===== config.mk =====
export PLATFORM = ihp-sg13g2
export DESIGN_NAME = ex_mul_sequencer
export DESIGN_NICKNAME = d
export VERILOG_FILES = /design/src/rtl/ex_mul_pkg.sv /design/src/rtl/ex_mul_datapath.sv /design/src/rtl/ex_mul_sequencer.sv
export SDC_FILE = /design/constraint.sdc
export NUM_CORES = 1
export LEC_CHECK = 0
export ABC_CLOCK_PERIOD_IN_PS = 2400
export BUFFER_PORTS_ARGS = -buffer_cell sg13g2_buf_4
export CAP_MARGIN = 20
export CORE_AREA = 18 18 182 185
export CTS_CLUSTER_DIAMETER = 50
export CTS_CLUSTER_SIZE = 6
export DETAILED_ROUTE_END_ITERATION = 7
export DIE_AREA = 0 0 200 203
export GPL_TIMING_DRIVEN = 0
export PLACE_DENSITY_LB_ADDON = 0.12
export SLEW_MARGIN = 20
export SYNTH_ARGS = -nofsm -noshare
export SYNTH_HDL_FRONTEND = slang
export SYNTH_HIERARCHICAL = 1
export SYNTH_SLANG_ARGS = --single-unit

===== constraint.sdc =====
create_clock -name Clk -period 2.4 [get_ports Clk]
set_clock_uncertainty 0.2 [all_clocks]
set_input_delay 0 -clock Clk [delete_from_list [all_inputs] [get_ports Clk]]
set_output_delay 0 -clock Clk [all_outputs]
set_load 0.02 [all_outputs]

===== src/rtl/ex_mul_pkg.sv =====
// -----------------------------------------------------------------------------
// ex_mul_pkg
// Shared definitions for the EX-stage sequential multiplier:
//   - ALU control codes seen on ALU_Control_EX
//   - FSM state encoding of the sequencer
//   - iteration-count constants and a helper deriving ITER from the width
// Build option: MUL_RADIX4_EN selects radix-4 (two multiplier bits per step).
// -----------------------------------------------------------------------------
package ex_mul_pkg;

   // ALU control codes
   localparam logic [3:0] ALU_AND     = 4'b0000;
   localparam logic [3:0] ALU_OR      = 4'b0001;
   localparam logic [3:0] ALU_ADD     = 4'b0010;
   localparam logic [3:0] ALU_UNKNOWN = 4'b0011;
   localparam logic [3:0] ALU_SUB     = 4'b0110;
   localparam logic [3:0] ALU_SLT     = 4'b0111;
   localparam logic [3:0] ALU_MUL     = 4'b1111;

   // Sequencer states
   typedef enum logic [1:0] {
      ST_IDLE = 2'd0,
      ST_BUSY = 2'd1,
      ST_DONE = 2'd2
   } mul_state_t;

   // Iteration counts for the default 32-bit width
   localparam int ITER_RADIX2 = 32;
   localparam int ITER_RADIX4 = 16;

   // Number of BUSY cycles for a given operand width in the selected build
   function automatic int iter_for_width(input int width);
`ifdef MUL_RADIX4_EN
      return width / 2;
`else
      return width;
`endif
   endfunction

endpackage


===== src/rtl/ex_mul_datapath.sv =====
// -----------------------------------------------------------------------------
// ex_mul_datapath
// Shift-add multiplier datapath: multiplicand/multiplier shift registers and
// the accumulator adder. Product is kept modulo 2^WIDTH, so only WIDTH bits
// of the shifted multiplicand are retained.
// Build option: MUL_RADIX4_EN -> two multiplier bits consumed per step
// (adds 0, 1x, 2x or 3x the multiplicand); otherwise one bit per step.
// Ports:
//   i_clk     clock
//   i_rst_n   asynchronous active-low reset, clears all registers
//   i_load    capture operands and clear accumulator
//   i_step    perform one shift-add step
//   i_mcand   multiplicand
//   i_mplier  multiplier
//   o_acc     accumulator (low WIDTH bits of the running product)
// -----------------------------------------------------------------------------
module ex_mul_datapath #(
   parameter int WIDTH = 32
) (
   input  logic             i_clk,
   input  logic             i_rst_n,
   input  logic             i_load,
   input  logic             i_step,
   input  logic [WIDTH-1:0] i_mcand,
   input  logic [WIDTH-1:0] i_mplier,
   output logic [WIDTH-1:0] o_acc
);

   logic [WIDTH-1:0] r_mcand;
   logic [WIDTH-1:0] r_mplier;
   logic [WIDTH-1:0] r_acc;

   logic [WIDTH-1:0] w_partial;
   logic [WIDTH-1:0] w_mcand_next;
   logic [WIDTH-1:0] w_mplier_next;

`ifdef MUL_RADIX4_EN
   // Partial product selected by the two low multiplier bits; 3x wraps like
   // every other addition in this datapath.
   always_comb begin
      w_partial = '0;
      case (r_mplier[1:0])
         2'b01:   w_partial = r_mcand;
         2'b10:   w_partial = r_mcand << 1;
         2'b11:   w_partial = r_mcand + (r_mcand << 1);
         default: w_partial = '0;
      endcase
   end
   assign w_mcand_next  = r_mcand << 2;
   assign w_mplier_next = r_mplier >> 2;
`else
   assign w_partial     = r_mplier[0] ? r_mcand : '0;
   assign w_mcand_next  = r_mcand << 1;
   assign w_mplier_next = r_mplier >> 1;
`endif

   always_ff @(posedge i_clk or negedge i_rst_n) begin
      if (!i_rst_n) begin
         r_mcand  <= '0;
         r_mplier <= '0;
         r_acc    <= '0;
      end else if (i_load) begin
         r_mcand  <= i_mcand;
         r_mplier <= i_mplier;
         r_acc    <= '0;
      end else if (i_step) begin
         r_acc    <= r_acc + w_partial;
         r_mcand  <= w_mcand_next;
         r_mplier <= w_mplier_next;
      end
   end

   assign o_acc = r_acc;

endmodule


===== src/rtl/ex_mul_sequencer.sv =====
// -----------------------------------------------------------------------------
// ex_mul_sequencer
// EX-stage multicycle multiplier control: IDLE/BUSY/DONE FSM plus iteration
// counter, driving the ex_mul_datapath shift-add engine.
// Build option: MUL_RADIX4_EN -> ITER = WIDTH/2, otherwise ITER = WIDTH.
// Ports:
//   Clk             clock, rising edge
//   Reset_L         asynchronous active-low reset
//   ALU_Control_EX  EX ALU code; ALU_MUL starts a multiply from IDLE
//   Operand_A_EX    multiplicand
//   Operand_B_EX    multiplier
//   Flush_EX        squash EX instruction (abandons BUSY/DONE, wins over hold)
//   Hold_EX         external hold; keeps DONE (and its result) in place
//   Stall_Mul_EX    stall request: start cycle plus every BUSY cycle
//   Mul_Result_EX   low WIDTH bits of product, valid in DONE, else 0
//   Mul_Valid_EX    high only in DONE
// Timing: start in cycle T, BUSY for T+1..T+ITER, DONE from T+ITER+1.
// -----------------------------------------------------------------------------
module ex_mul_sequencer
   import ex_mul_pkg::*;
#(
   parameter int WIDTH = 32
) (
   input  logic             Clk,
   input  logic             Reset_L,
   input  logic [3:0]       ALU_Control_EX,
   input  logic [WIDTH-1:0] Operand_A_EX,
   input  logic [WIDTH-1:0] Operand_B_EX,
   input  logic             Flush_EX,
   input  logic             Hold_EX,
   output logic             Stall_Mul_EX,
   output logic [WIDTH-1:0] Mul_Result_EX,
   output logic             Mul_Valid_EX
);

   localparam int ITER = iter_for_width(WIDTH);
   localparam int CW   = $clog2(ITER + 1);

   mul_state_t       r_state;
   logic [CW-1:0]    r_count;
   logic             r_busy;
   logic             r_valid;

   logic             w_start;
   logic             w_step;
   logic [WIDTH-1:0] w_acc;

   assign w_start = (r_state == ST_IDLE) && (ALU_Control_EX == ALU_MUL) && !Flush_EX;
   // A flushed BUSY cycle does not step; the partial result is discarded anyway.
   assign w_step  = (r_state == ST_BUSY) && !Flush_EX;

   always_ff @(posedge Clk or negedge Reset_L) begin
      if (!Reset_L) begin
         r_state <= ST_IDLE;
         r_count <= '0;
         r_busy  <= 1'b0;
         r_valid <= 1'b0;
      end else begin
         case (r_state)
            ST_IDLE: begin
               if (w_start) begin
                  r_state <= ST_BUSY;
                  r_count <= CW'(ITER);
                  r_busy  <= 1'b1;
               end
            end
            ST_BUSY: begin
               if (Flush_EX) begin
                  r_state <= ST_IDLE;
                  r_count <= '0;
                  r_busy  <= 1'b0;
               end else begin
                  r_count <= r_count - CW'(1);
                  // Last of ITER steps: the accumulator is final after this edge.
                  if (r_count == CW'(1)) begin
                     r_state <= ST_DONE;
                     r_busy  <= 1'b0;
                     r_valid <= 1'b1;
                  end
               end
            end
            ST_DONE: begin
               // Never restart from DONE; a following mul starts from IDLE.
               if (Flush_EX || !Hold_EX) begin
                  r_state <= ST_IDLE;
                  r_valid <= 1'b0;
               end
            end
            default: begin
               r_state <= ST_IDLE;
               r_count <= '0;
               r_busy  <= 1'b0;
               r_valid <= 1'b0;
            end
         endcase
      end
   end

   ex_mul_datapath #(
      .WIDTH (WIDTH)
   ) u_datapath (
      .i_clk    (Clk),
      .i_rst_n  (Reset_L),
      .i_load   (w_start),
      .i_step   (w_step),
      .i_mcand  (Operand_A_EX),
      .i_mplier (Operand_B_EX),
      .o_acc    (w_acc)
   );

   // Start-cycle stall is combinational so the mul holds in EX immediately.
   assign Stall_Mul_EX  = r_busy | w_start;
   assign Mul_Valid_EX  = r_valid;
   assign Mul_Result_EX = r_valid ? w_acc : '0;

endmodule


==> impl_metrics.env, run 1 <==
export IMPL_status="finished, violations left"
export IMPL_violations="max-fanout violations, negative setup slack"
export IMPL_critPathLaunchType="flop"
export IMPL_tightestPinTransition_ns=0.288
export IMPL_nFillCells=1236
export IMPL_rsz0062_at_grt="true"
export IMPL_antenna_found_initial=0
export IMPL_r2r_end="u_datapath/o_acc[24]"
export IMPL_peakVddDrop_uv=10700
export IMPL_ant_nets=0
export IMPL_wire_per_inst_um=26.3
export IMPL_grt_pass1_vias=8729
export IMPL_clock_root_buffer="buf_8"
export IMPL_viasPerCell=6.30
export IMPL_maxSlewViolCount=0
export IMPL_dieWidth_um=200
export IMPL_syn_nets=1167
export IMPL_worstHoldPathType="in -> reg"
export IMPL_via_count=8988
export IMPL_max_cap_violations=0
export IMPL_worstPathMaxFanout=6
export IMPL_io_pins=106
export IMPL_synth_area_top_cells="dfrbpq_1, o21ai_1, and2_1, a21oi_1, nand2_1"
export IMPL_cts_sinks=106
export IMPL_synthCells=1095
export IMPL_cts_buffers=17
export IMPL_final_hold_viol_count=0
export IMPL_fp_row_count=43
export IMPL_min_path_cells=4
export IMPL_reg2reg_from="u_datapath/o_acc[5]"
export IMPL_diodes=0
export IMPL_ys_ff_latch=106
export IMPL_drc=0
export IMPL_synth_area_leader_cell="dfrbpq_1"
export IMPL_grt_pass1_wl_mm=58.9
export IMPL_post_dp_hpwl_mm=27.4
export IMPL_holdWs_ns=0.0410
export IMPL_grtUsageTotal_pct=12.4
export IMPL_clock_path_buffers=2
export IMPL_synth_top_cell_area_share_pct=36.2
export IMPL_ys_types=34
export IMPL_drive_above_1_share_pct=16.0
export IMPL_h_tree_depth=4
export IMPL_grt_max_degree=17
export IMPL_reg2regPathDepth=14
export IMPL_clock_latency_ns=0.30
export IMPL_min_from="Operand_B_EX[9]"
export IMPL_cts_tree="done"
export IMPL_synth_seq_area_share_pct=36.2
export IMPL_clock_fmax_mhz=393
export IMPL_min_period_over_period_pct=106
export IMPL_core_um2=26600
export IMPL_critical_path_class="reg -> reg"
export IMPL_overflow=0
export IMPL_flow_area_growth_from_synthesis_pct=34.6
export IMPL_yosys_warnings=4
export IMPL_period_minus_slack_ns=2.55
export IMPL_gp_congestion=0.562
export IMPL_first_pass_iters=5
export IMPL_wirelength_mm=37.6
export IMPL_finish_utilization_pct=72.5
export IMPL_drv_fanout=1
export IMPL_nets=1494
export IMPL_clkTransAtPathRegs_ns=0.03
export IMPL_tap_cells=0
export IMPL_worst_hold_path_endpoint="u_datapath/r_mplier[9]"
export IMPL_syn_area_um2=14300
export IMPL_endpoint_kind="flop"
export IMPL_critPathRequiredTime_ns=2.38
export IMPL_dieHeight_um=203
export IMPL_start_util_pct=53.9
export IMPL_final_cell_mix="buf_1, o21ai_1, nand2_1"
export IMPL_leakage_nw=613
export IMPL_setup_viol=8
export IMPL_powerDensity_nw_per_um2=348
export IMPL_worst_slack_ns=-0.147
export IMPL_syn_avg_cell_area_um2=13.1
export IMPL_die_area_um2=40600
export IMPL_drtIter0Drc=690
export IMPL_io_buffers=105
export IMPL_mostFrequentLayoutCell="buf_1"
export IMPL_worstPathArrival_ns=2.53
export IMPL_r2r_slack_ns=-0.15
export IMPL_slew_headroom_pct=88.5
## registers in the layout, indices dropped and copies added, names as in the netlist
signal	cells
u_datapath/o_acc	32
u_datapath/r_mplier	32
Mul_Valid_EX	1
u_datapath/r_mcand	32
r_state	2
r_count	6
r_busy	1
## metrics by stage
stage | TNS, ns | std cells | total power [mW] | area, um^2 | setup slack, ns
6_report | -0.850 | 1426 | 6.72 | 19300 | -0.147
4_1_cts | -0.183 | 1420 | 6.64 | 19100 | -0.0647
2_1_floorplan | 0 | 1095 | 4.29 | 14300 | 0.168
5_1_grt | -2.14 | 1426 | 7.02 | 19300 | -0.292
3_3_place_gp | -3.86 | 1200 | 4.71 | 15900 | -0.278
3_5_place_dp | -35.64 | 1295 | 4.85 | 16500 | -1.41
## critical path, cell delays in order, from the launching register on
cell      delay (ns)
dfrbpq_1        0.21
o21ai_1         0.16
nor2_1          0.08
a21o_1          0.14
buf_8           0.09
o21ai_1         0.15
nand3_1         0.16
a221oi_1        0.25
buf_2           0.18
o21ai_1         0.14
o21ai_1         0.13
nand4_1         0.17
xor2_1          0.14
or3_1           0.16
a21oi_2         0.07
## synth_stat cells
cell,n
nor3_1,22
nor2_2,2
buf_8,2
xnor2_1,34
nand4_1,5
buf_2,15
o21ai_1,163
or4_1,2
nor3_2,1
or2_1,12
buf_1,84
nor4_2,2
nor4_1,8
buf_4,9
nand2_1,121
and3_1,10
mux2_1,7
nand3_1,34
nor2_1,90
xor2_1,25
inv_1,33
and2_1,104
a22oi_1,26
inv_2,1
nor2b_1,20
and4_1,5
or3_1,8
dfrbpq_1,106
a21o_1,10
nand3b_1,2
a21oi_1,100
a221oi_1,18
a21oi_2,2
nand2b_1,12
## cell families after synthesis
group,share of synthesized area (%)
XOR/XNOR,5.98
buffers and inverters,7.75
multiplexers,0.886
AO/OA/AOI/OAI,21.5
flip-flops,36.2
AND/OR/NAND/NOR,27.6
## metal layers
metal,wire [um],vias to the layer above,GRT usage (%)
Metal5,83,-,0
Metal3,16300,489,19.3
Metal4,3200,13,0.958
Metal1,-,4462,-
Metal2,18000,4024,30.4
## power breakdown
group          internal, mW  total, mW  switching, mW
sequential             2.99       3.16          0.174
clock                  1.01       1.54          0.535
combinational         0.922       2.01           1.09
total                  4.91       6.72           1.80
## worst max-delay path by stage
| stage | from | end | slack [ns] | cells after the start |
|---|---|---|---|---|
| final | u_datapath/o_acc[5] | u_datapath/o_acc[24] | -0.15 | 14 |
| after global routing | u_datapath/r_mplier[0] | u_datapath/o_acc[29] | -0.29 | 17 |
| after CTS | u_datapath/r_mplier[0] | u_datapath/o_acc[24] | -0.06 | 16 |
| after detailed placement | u_datapath/r_mplier[0] | u_datapath/o_acc[24] | -1.41 | 20 |
| after global placement | u_datapath/r_mplier[0] | u_datapath/o_acc[18] | -0.28 | 12 |
| after floorplan | u_datapath/r_mcand[0] | u_datapath/o_acc[31] | 0.17 | 16 |
## final cells by class
cell class                 count  area [um^2]  area share, %
clock buffer                  17          749           3.88
timing repair buffer         312         4010           20.8
multi-input combinational    845         8140           42.2
clock inverter                 6         32.7          0.169
sequential                   106         5200           27.0
inverter                      34          196           1.02
buffer                       106          965           5.00
## timing repair
item,in CTS,in global routing
setup endpoints to repair,56,66
gates resized for setup,63,52
hold buffers,71,0
hold endpoints to repair,87,0
pin swaps,28,41
setup buffers,32,18
No activity file was read; power rests on OpenSTA's default activity.
==> run 2, diff against run 1 <==
ABC_CLOCK_PERIOD_IN_PS = 3100   (was 2400)
CORE_AREA = 18 18 181 184   (was 18 18 182 185)
DIE_AREA = 0 0 199 202   (was 0 0 200 203)
clock period = 3.1 ns   (was 2.4 ns; I/O delays follow)
==> impl_metrics.env, run 2 (synthesized netlist as in run 1, its figures left out) <==
export IMPL_worstHoldPathType="in -> reg"
export IMPL_h_tree_depth=4
export IMPL_final_cell_mix="buf_1, o21ai_1, nand2_1"
export IMPL_wire_per_inst_um=27.0
export IMPL_drtIter0Drc=606
export IMPL_final_hold_viol_count=0
export IMPL_grt_max_degree=17
export IMPL_cts_tree="done"
export IMPL_wirelength_mm=37.5
export IMPL_diodes=0
export IMPL_period_minus_slack_ns=2.97
export IMPL_io_pins=106
export IMPL_cts_buffers=17
export IMPL_clock_root_buffer="buf_8"
export IMPL_status="finished, violations left"
export IMPL_dp_slack_ns=-0.692
export IMPL_nets=1459
export IMPL_endpoint_kind="flop"
export IMPL_flow_area_growth_from_synthesis_pct=29.6
export IMPL_dieHeight_um=202
export IMPL_clkTransAtPathRegs_ns=0.03
export IMPL_fin_cells=1391
export IMPL_die_area_um2=40200
export IMPL_finish_utilization_pct=70.3
export IMPL_dieWidth_um=199
export IMPL_antenna_found_initial=0
export IMPL_maxSlewViolCount=0
export IMPL_cts_sinks=106
export IMPL_worstPathArrival_ns=2.95
export IMPL_io_buffers=105
export IMPL_worst_slack_ns=0.128
export IMPL_post_dp_hpwl_mm=27.8
export IMPL_setup_viol=0
export IMPL_dp_cells=1297
export IMPL_violations="max-fanout violations"
export IMPL_drc=0
export IMPL_powerDensity_nw_per_um2=273
export IMPL_clock_path_buffers=2
export IMPL_overflow=0
export IMPL_leakage_nw=630
export IMPL_tightestPinTransition_ns=0.344
export IMPL_clock_latency_ns=0.30
export IMPL_drv_fanout=1
export IMPL_crit_start="u_datapath/r_mplier[0]"
export IMPL_grtUsageTotal_pct=12.4
export IMPL_worstPathMaxFanout=8
export IMPL_mostFrequentLayoutCell="buf_1"
export IMPL_grt_pass1_wl_mm=58.0
export IMPL_setup_tns_final_ns=0
export IMPL_drive_above_1_share_pct=12.1
export IMPL_core_um2=26400
export IMPL_ant_nets=0
export IMPL_min_period_over_period_pct=95.9
export IMPL_grt_pass1_vias=8616
export IMPL_fp_row_count=43
export IMPL_critical_path_class="reg -> reg"
export IMPL_first_pass_iters=5
export IMPL_slew_headroom_pct=86.3
export IMPL_cts_setup_buffers=0
export IMPL_min_from="Operand_A_EX[10]"
export IMPL_reg2reg_from="u_datapath/r_mplier[0]"
export IMPL_critPathLaunchType="flop"
export IMPL_critPathRequiredTime_ns=3.08
export IMPL_clock_fmax_mhz=336
export IMPL_max_cap_violations=0
export IMPL_gp_congestion=0.546
export IMPL_start_util_pct=54.2
export IMPL_tap_cells=0
export IMPL_nFillCells=1278
export IMPL_finalPower_mw=5.07
export IMPL_rsz0062_at_grt="false"
export IMPL_via_count=8898
export IMPL_peakVddDrop_uv=4250
export IMPL_viasPerCell=6.40
run 2: final cells by class:
cell class | count | area, um^2 | area share [%]
buffer | 110 | 925 | 4.98
clock buffer | 17 | 749 | 4.03
clock inverter | 6 | 32.7 | 0.176
inverter | 34 | 187 | 1.01
multi-input combinational | 845 | 8030 | 43.2
sequential | 106 | 5190 | 27.9
timing repair buffer | 273 | 3470 | 18.6
run 2: per-stage QoR:
step	area, um^2	hold WS (ns)
final	18600	0.0380
after global routing	18600	0.0186
after CTS	18500	0.0151
after detailed placement	16600	-0.0565
after global placement	15900	-0.0561
after floorplan	14300	-0.147
run 2: path summary, 6_finish.rpt:
path,end,slack (ns),cells after the start
worst min-delay path,u_datapath/r_mcand[10],0.04,4
worst min register to register,r_busy,0.12,2
worst max-delay path,u_datapath/o_acc[7],0.13,20
min in group asynchronous,u_datapath/r_mcand[16],0.31,3
max in group asynchronous,u_datapath/r_mplier[25],1.59,6
worst max register to register,u_datapath/o_acc[7],0.13,20
run 2: worst max-delay path: stages, from the launching register on:
cell	delay [ns]
dfrbpq_1	0.17
buf_4	0.10
buf_2	0.14
buf_4	0.13
buf_2	0.13
buf_2	0.12
buf_4	0.13
buf_2	0.12
buf_4	0.13
buf_2	0.12
buf_4	0.14
buf_1	0.12
buf_4	0.13
buf_1	0.13
buf_4	0.16
buf_1	0.15
buf_8	0.13
a21o_1	0.11
nand3_1	0.10
xor2_1	0.12
nor2_1	0.06
run 2: power by group:
| group | switching, mW | total (mW) | internal [mW] |
|---|---|---|---|
| Clock | 0.413 | 1.19 | 0.779 |
| Combinational | 0.827 | 1.44 | 0.612 |
| Sequential | 0.127 | 2.44 | 2.31 |
| Total | 1.37 | 5.07 | 3.70 |
run 2: what timing repair did:
action / CTS / global route
hold buffers: 71 / 0
endpoints found under the hold margin: 75 / 0
endpoints found under the setup margin: 27 / 23
resized for setup: 11 / 11
run 2: routing by layer:
metal / wire length, um / part of all wire (%) / global-route usage, %
Metal2: 18100 / 48 / 30.5
Metal3: 16600 / 44 / 19.5
Metal4: 2780 / 7.4 / 0.602
Metal5: 42 / 0.11 / 0
==> run 3, diff against run 2 <==
ABC_AREA = 1   (was default)
CORE_AREA = 18 18 163 166   (was 18 18 181 184)
DIE_AREA = 0 0 181 184   (was 0 0 199 202)
==> impl_metrics.env, run 3 <==
export IMPL_crit_slowest_cell="dfrbpq_1"
export IMPL_antenna_found_initial=0
export IMPL_mostFrequentLayoutCell="inv_1"
export IMPL_yosys_warnings=4
export IMPL_synth_area_leader_cell="dfrbpq_1"
export IMPL_slew_headroom_pct=88.9
export IMPL_final_hold_viol_count=0
export IMPL_grt_pass1_wl_mm=45.5
export IMPL_tap_cells=0
export IMPL_h_tree_depth=4
export IMPL_rsz0062_at_grt="false"
export IMPL_r2r_slack_ns=0.30
export IMPL_peakVddDrop_uv=7990
export IMPL_diodes=0
export IMPL_wl_metal2_mm=15.2
export IMPL_critical_path_class="reg -> reg"
export IMPL_status="finished, violations left"
export IMPL_syn_nets=917
export IMPL_synth_top_cell_area_share_pct=45.8
export IMPL_period_minus_slack_ns=2.80
export IMPL_synthCells=845
export IMPL_reg2regPathDepth=35
export IMPL_wire_per_inst_um=26.0
export IMPL_leakage_nw=467
export IMPL_cts_sinks=106
export IMPL_nets=1172
export IMPL_ys_types=28
export IMPL_worstHoldPathType="in -> reg"
export IMPL_min_from="Operand_A_EX[8]"
export IMPL_ff_latch_area_um2=5190
export IMPL_violations="max-fanout violations"
export IMPL_ys_ff_latch=106
export IMPL_cp_common_cell="nand2_2"
export IMPL_cts_tree="done"
export IMPL_p_sw_share_pct=26.8
export IMPL_grtUsageTotal_pct=11.8
export IMPL_min_path_cells=4
export IMPL_synth_area_top_cells="dfrbpq_1, nand2_1, inv_1, o21ai_1, nand2_2"
export IMPL_overflow=0
export IMPL_r2r_end="u_datapath/o_acc[31]"
export IMPL_syn_area_um2=11300
export IMPL_endpoint_kind="flop"
export IMPL_synth_most_common_cell="inv_1"
export IMPL_first_pass_iters=4
export IMPL_final_cell_mix="inv_1, nand2_1, dfrbpq_1"
export IMPL_viasPerCell=6.04
export IMPL_synth_seq_area_share_pct=45.8
export IMPL_core_um2=20800
export IMPL_multi_input_area_um2=5000
export IMPL_via_count=6668
export IMPL_dieWidth_um=181
export IMPL_cts_buffers=17
export IMPL_post_dp_hpwl_mm=21.4
export IMPL_critPathLaunchType="flop"
export IMPL_fin_cells=1104
export IMPL_powerDensity_nw_per_um2=335
export IMPL_synth_commonest_cells="inv_1, nand2_1, dfrbpq_1"
export IMPL_clock_fmax_mhz=357
export IMPL_tightestPinTransition_ns=0.278
export IMPL_io_buffers=105
export IMPL_flow_area_growth_from_synthesis_pct=34.7
export IMPL_p_switching_mw=1.37
export IMPL_grt_max_degree=17
export IMPL_critPathRequiredTime_ns=3.08
export IMPL_die_area_um2=33300
export IMPL_min_period_over_period_pct=90.3
export IMPL_clock_root_buffer="buf_8"
export IMPL_clock_power_share_pct=23.0
export IMPL_io_pins=106
export IMPL_combPwrFrac_pct=26.3
export IMPL_clock_path_buffers=2
export IMPL_syn_avg_cell_area_um2=13.4
export IMPL_synthFlopType="dfrbpq_1"
export IMPL_start_util_pct=54.7
export IMPL_setup_tns_final_ns=0
export IMPL_fp_row_count=38
export IMPL_intPower_mw=3.75
export IMPL_wl_metal3_mm=11.6
export IMPL_routed_wl_metal4_mm=1.79
export IMPL_max_cap_violations=0
export IMPL_gp_congestion=0.533
export IMPL_drc=0
export IMPL_nFillCells=941
export IMPL_critical_path_max_stage_delay_ns=0.19
export IMPL_clock_latency_ns=0.30
export IMPL_worstPathArrival_ns=2.78
export IMPL_maxSlewViolCount=0
export IMPL_seqPwrFrac_pct=50.7
export IMPL_grt_pass1_vias=6649
export IMPL_drive_above_1_share_pct=16.3
export IMPL_worstPathMaxFanout=7
export IMPL_dieHeight_um=184
export IMPL_reg2reg_from="u_datapath/r_mplier[0]"
export IMPL_clkTransAtPathRegs_ns=0.03
export IMPL_cts_setup_buffers=0
export IMPL_drv_fanout=1
export IMPL_setup_viol=0
export IMPL_drtIter0Drc=433
export IMPL_worst_hold_path_endpoint="u_datapath/r_mcand[8]"
export IMPL_ant_nets=0
export IMPL_wirelength_mm=28.7
export IMPL_dp_cells=1006
## run 3: power groups by stage
stage,sequential (mW),clock [mW],combinational (mW)
after floorplan,2.55,0,0.868
after global placement,2.60,0,1.17
after detailed placement,2.61,0,1.25
after CTS,2.60,1.19,1.32
after global routing,2.63,1.24,1.50
final,2.60,1.18,1.35
## run 3: kinds of logic after synthesis
logic type | after synthesis | share of synthesized area (%)
AO/OA/AOI/OAI | 193 | 16.8
XOR/XNOR | 19 | 2.43
buffers and inverters | 195 | 10.2
flip-flops | 106 | 45.8
AND/OR/NAND/NOR | 332 | 24.8
## run 3: what timing repair did
| action | CTS | global route |
|---|---|---|
| endpoints found under the setup margin | 0 | 2 |
| hold buffers | 75 | 0 |
| resized for setup | 0 | 2 |
| hold endpoints to repair | 84 | 0 |
## run 3: critical path: cells and delay by family (launching register included)
kind | cells | cell delay [ns]
AND/OR/NAND/NOR | 33 | 2.02
AO/OA/AOI/OAI | 1 | 0.19
buffers and inverters | 1 | 0.08
flip-flops | 1 | 0.19
## run 3: layout make-up
cell class / count / share of cell area (%)
clock inverters: 6 / 0.214
repair buffers: 236 / 20.7
multi-input cells: 544 / 32.7
clock buffers: 17 / 4.90
flip-flops and latches: 106 / 34.0
plain buffers: 36 / 1.83
inverters: 159 / 5.71
## run 3: worst max-delay path by stage
| stage | startpoint | end | cells past startpoint |
|---|---|---|---|
| 2_1_floorplan | u_datapath/r_mplier[0] | u_datapath/o_acc[31] | 35 |
| 3_3_place_gp | u_datapath/r_mplier[0] | u_datapath/o_acc[31] | 35 |
| 3_5_place_dp | u_datapath/r_mplier[0] | u_datapath/o_acc[31] | 35 |
| 4_1_cts | u_datapath/r_mplier[0] | u_datapath/o_acc[31] | 35 |
| 5_1_grt | u_datapath/r_mplier[0] | u_datapath/o_acc[30] | 35 |
| 6_report | u_datapath/r_mplier[0] | u_datapath/o_acc[31] | 35 |
## run 3: routing by layer
| metal | global-route usage [%] | vias to the layer above |
|---|---|---|
| Metal4 | 0.656 | 2 |
| Metal2 | 32.7 | 3091 |
| Metal5 | 0 | - |
| Metal1 | - | 3326 |
| Metal3 | 16.2 | 249 |
## run 3: per-stage QoR
| step | util, % | setup WS (ns) | power (mW) | instance area [um^2] | hold slack [ns] |
|---|---|---|---|---|---|
| after floorplan | - | 0.653 | 3.42 | 11300 | -0.103 |
| after global placement | 62.0 | 0.431 | 3.76 | 12900 | -0.0322 |
| after detailed placement | 64.0 | 0.286 | 3.86 | 13300 | -0.0319 |
| after CTS | 73.6 | 0.262 | 5.11 | 15300 | 0.0417 |
| after global routing | 73.6 | 0.0138 | 5.37 | 15300 | 0.0574 |
| final | 73.6 | 0.299 | 5.12 | 15300 | 0.0630 |
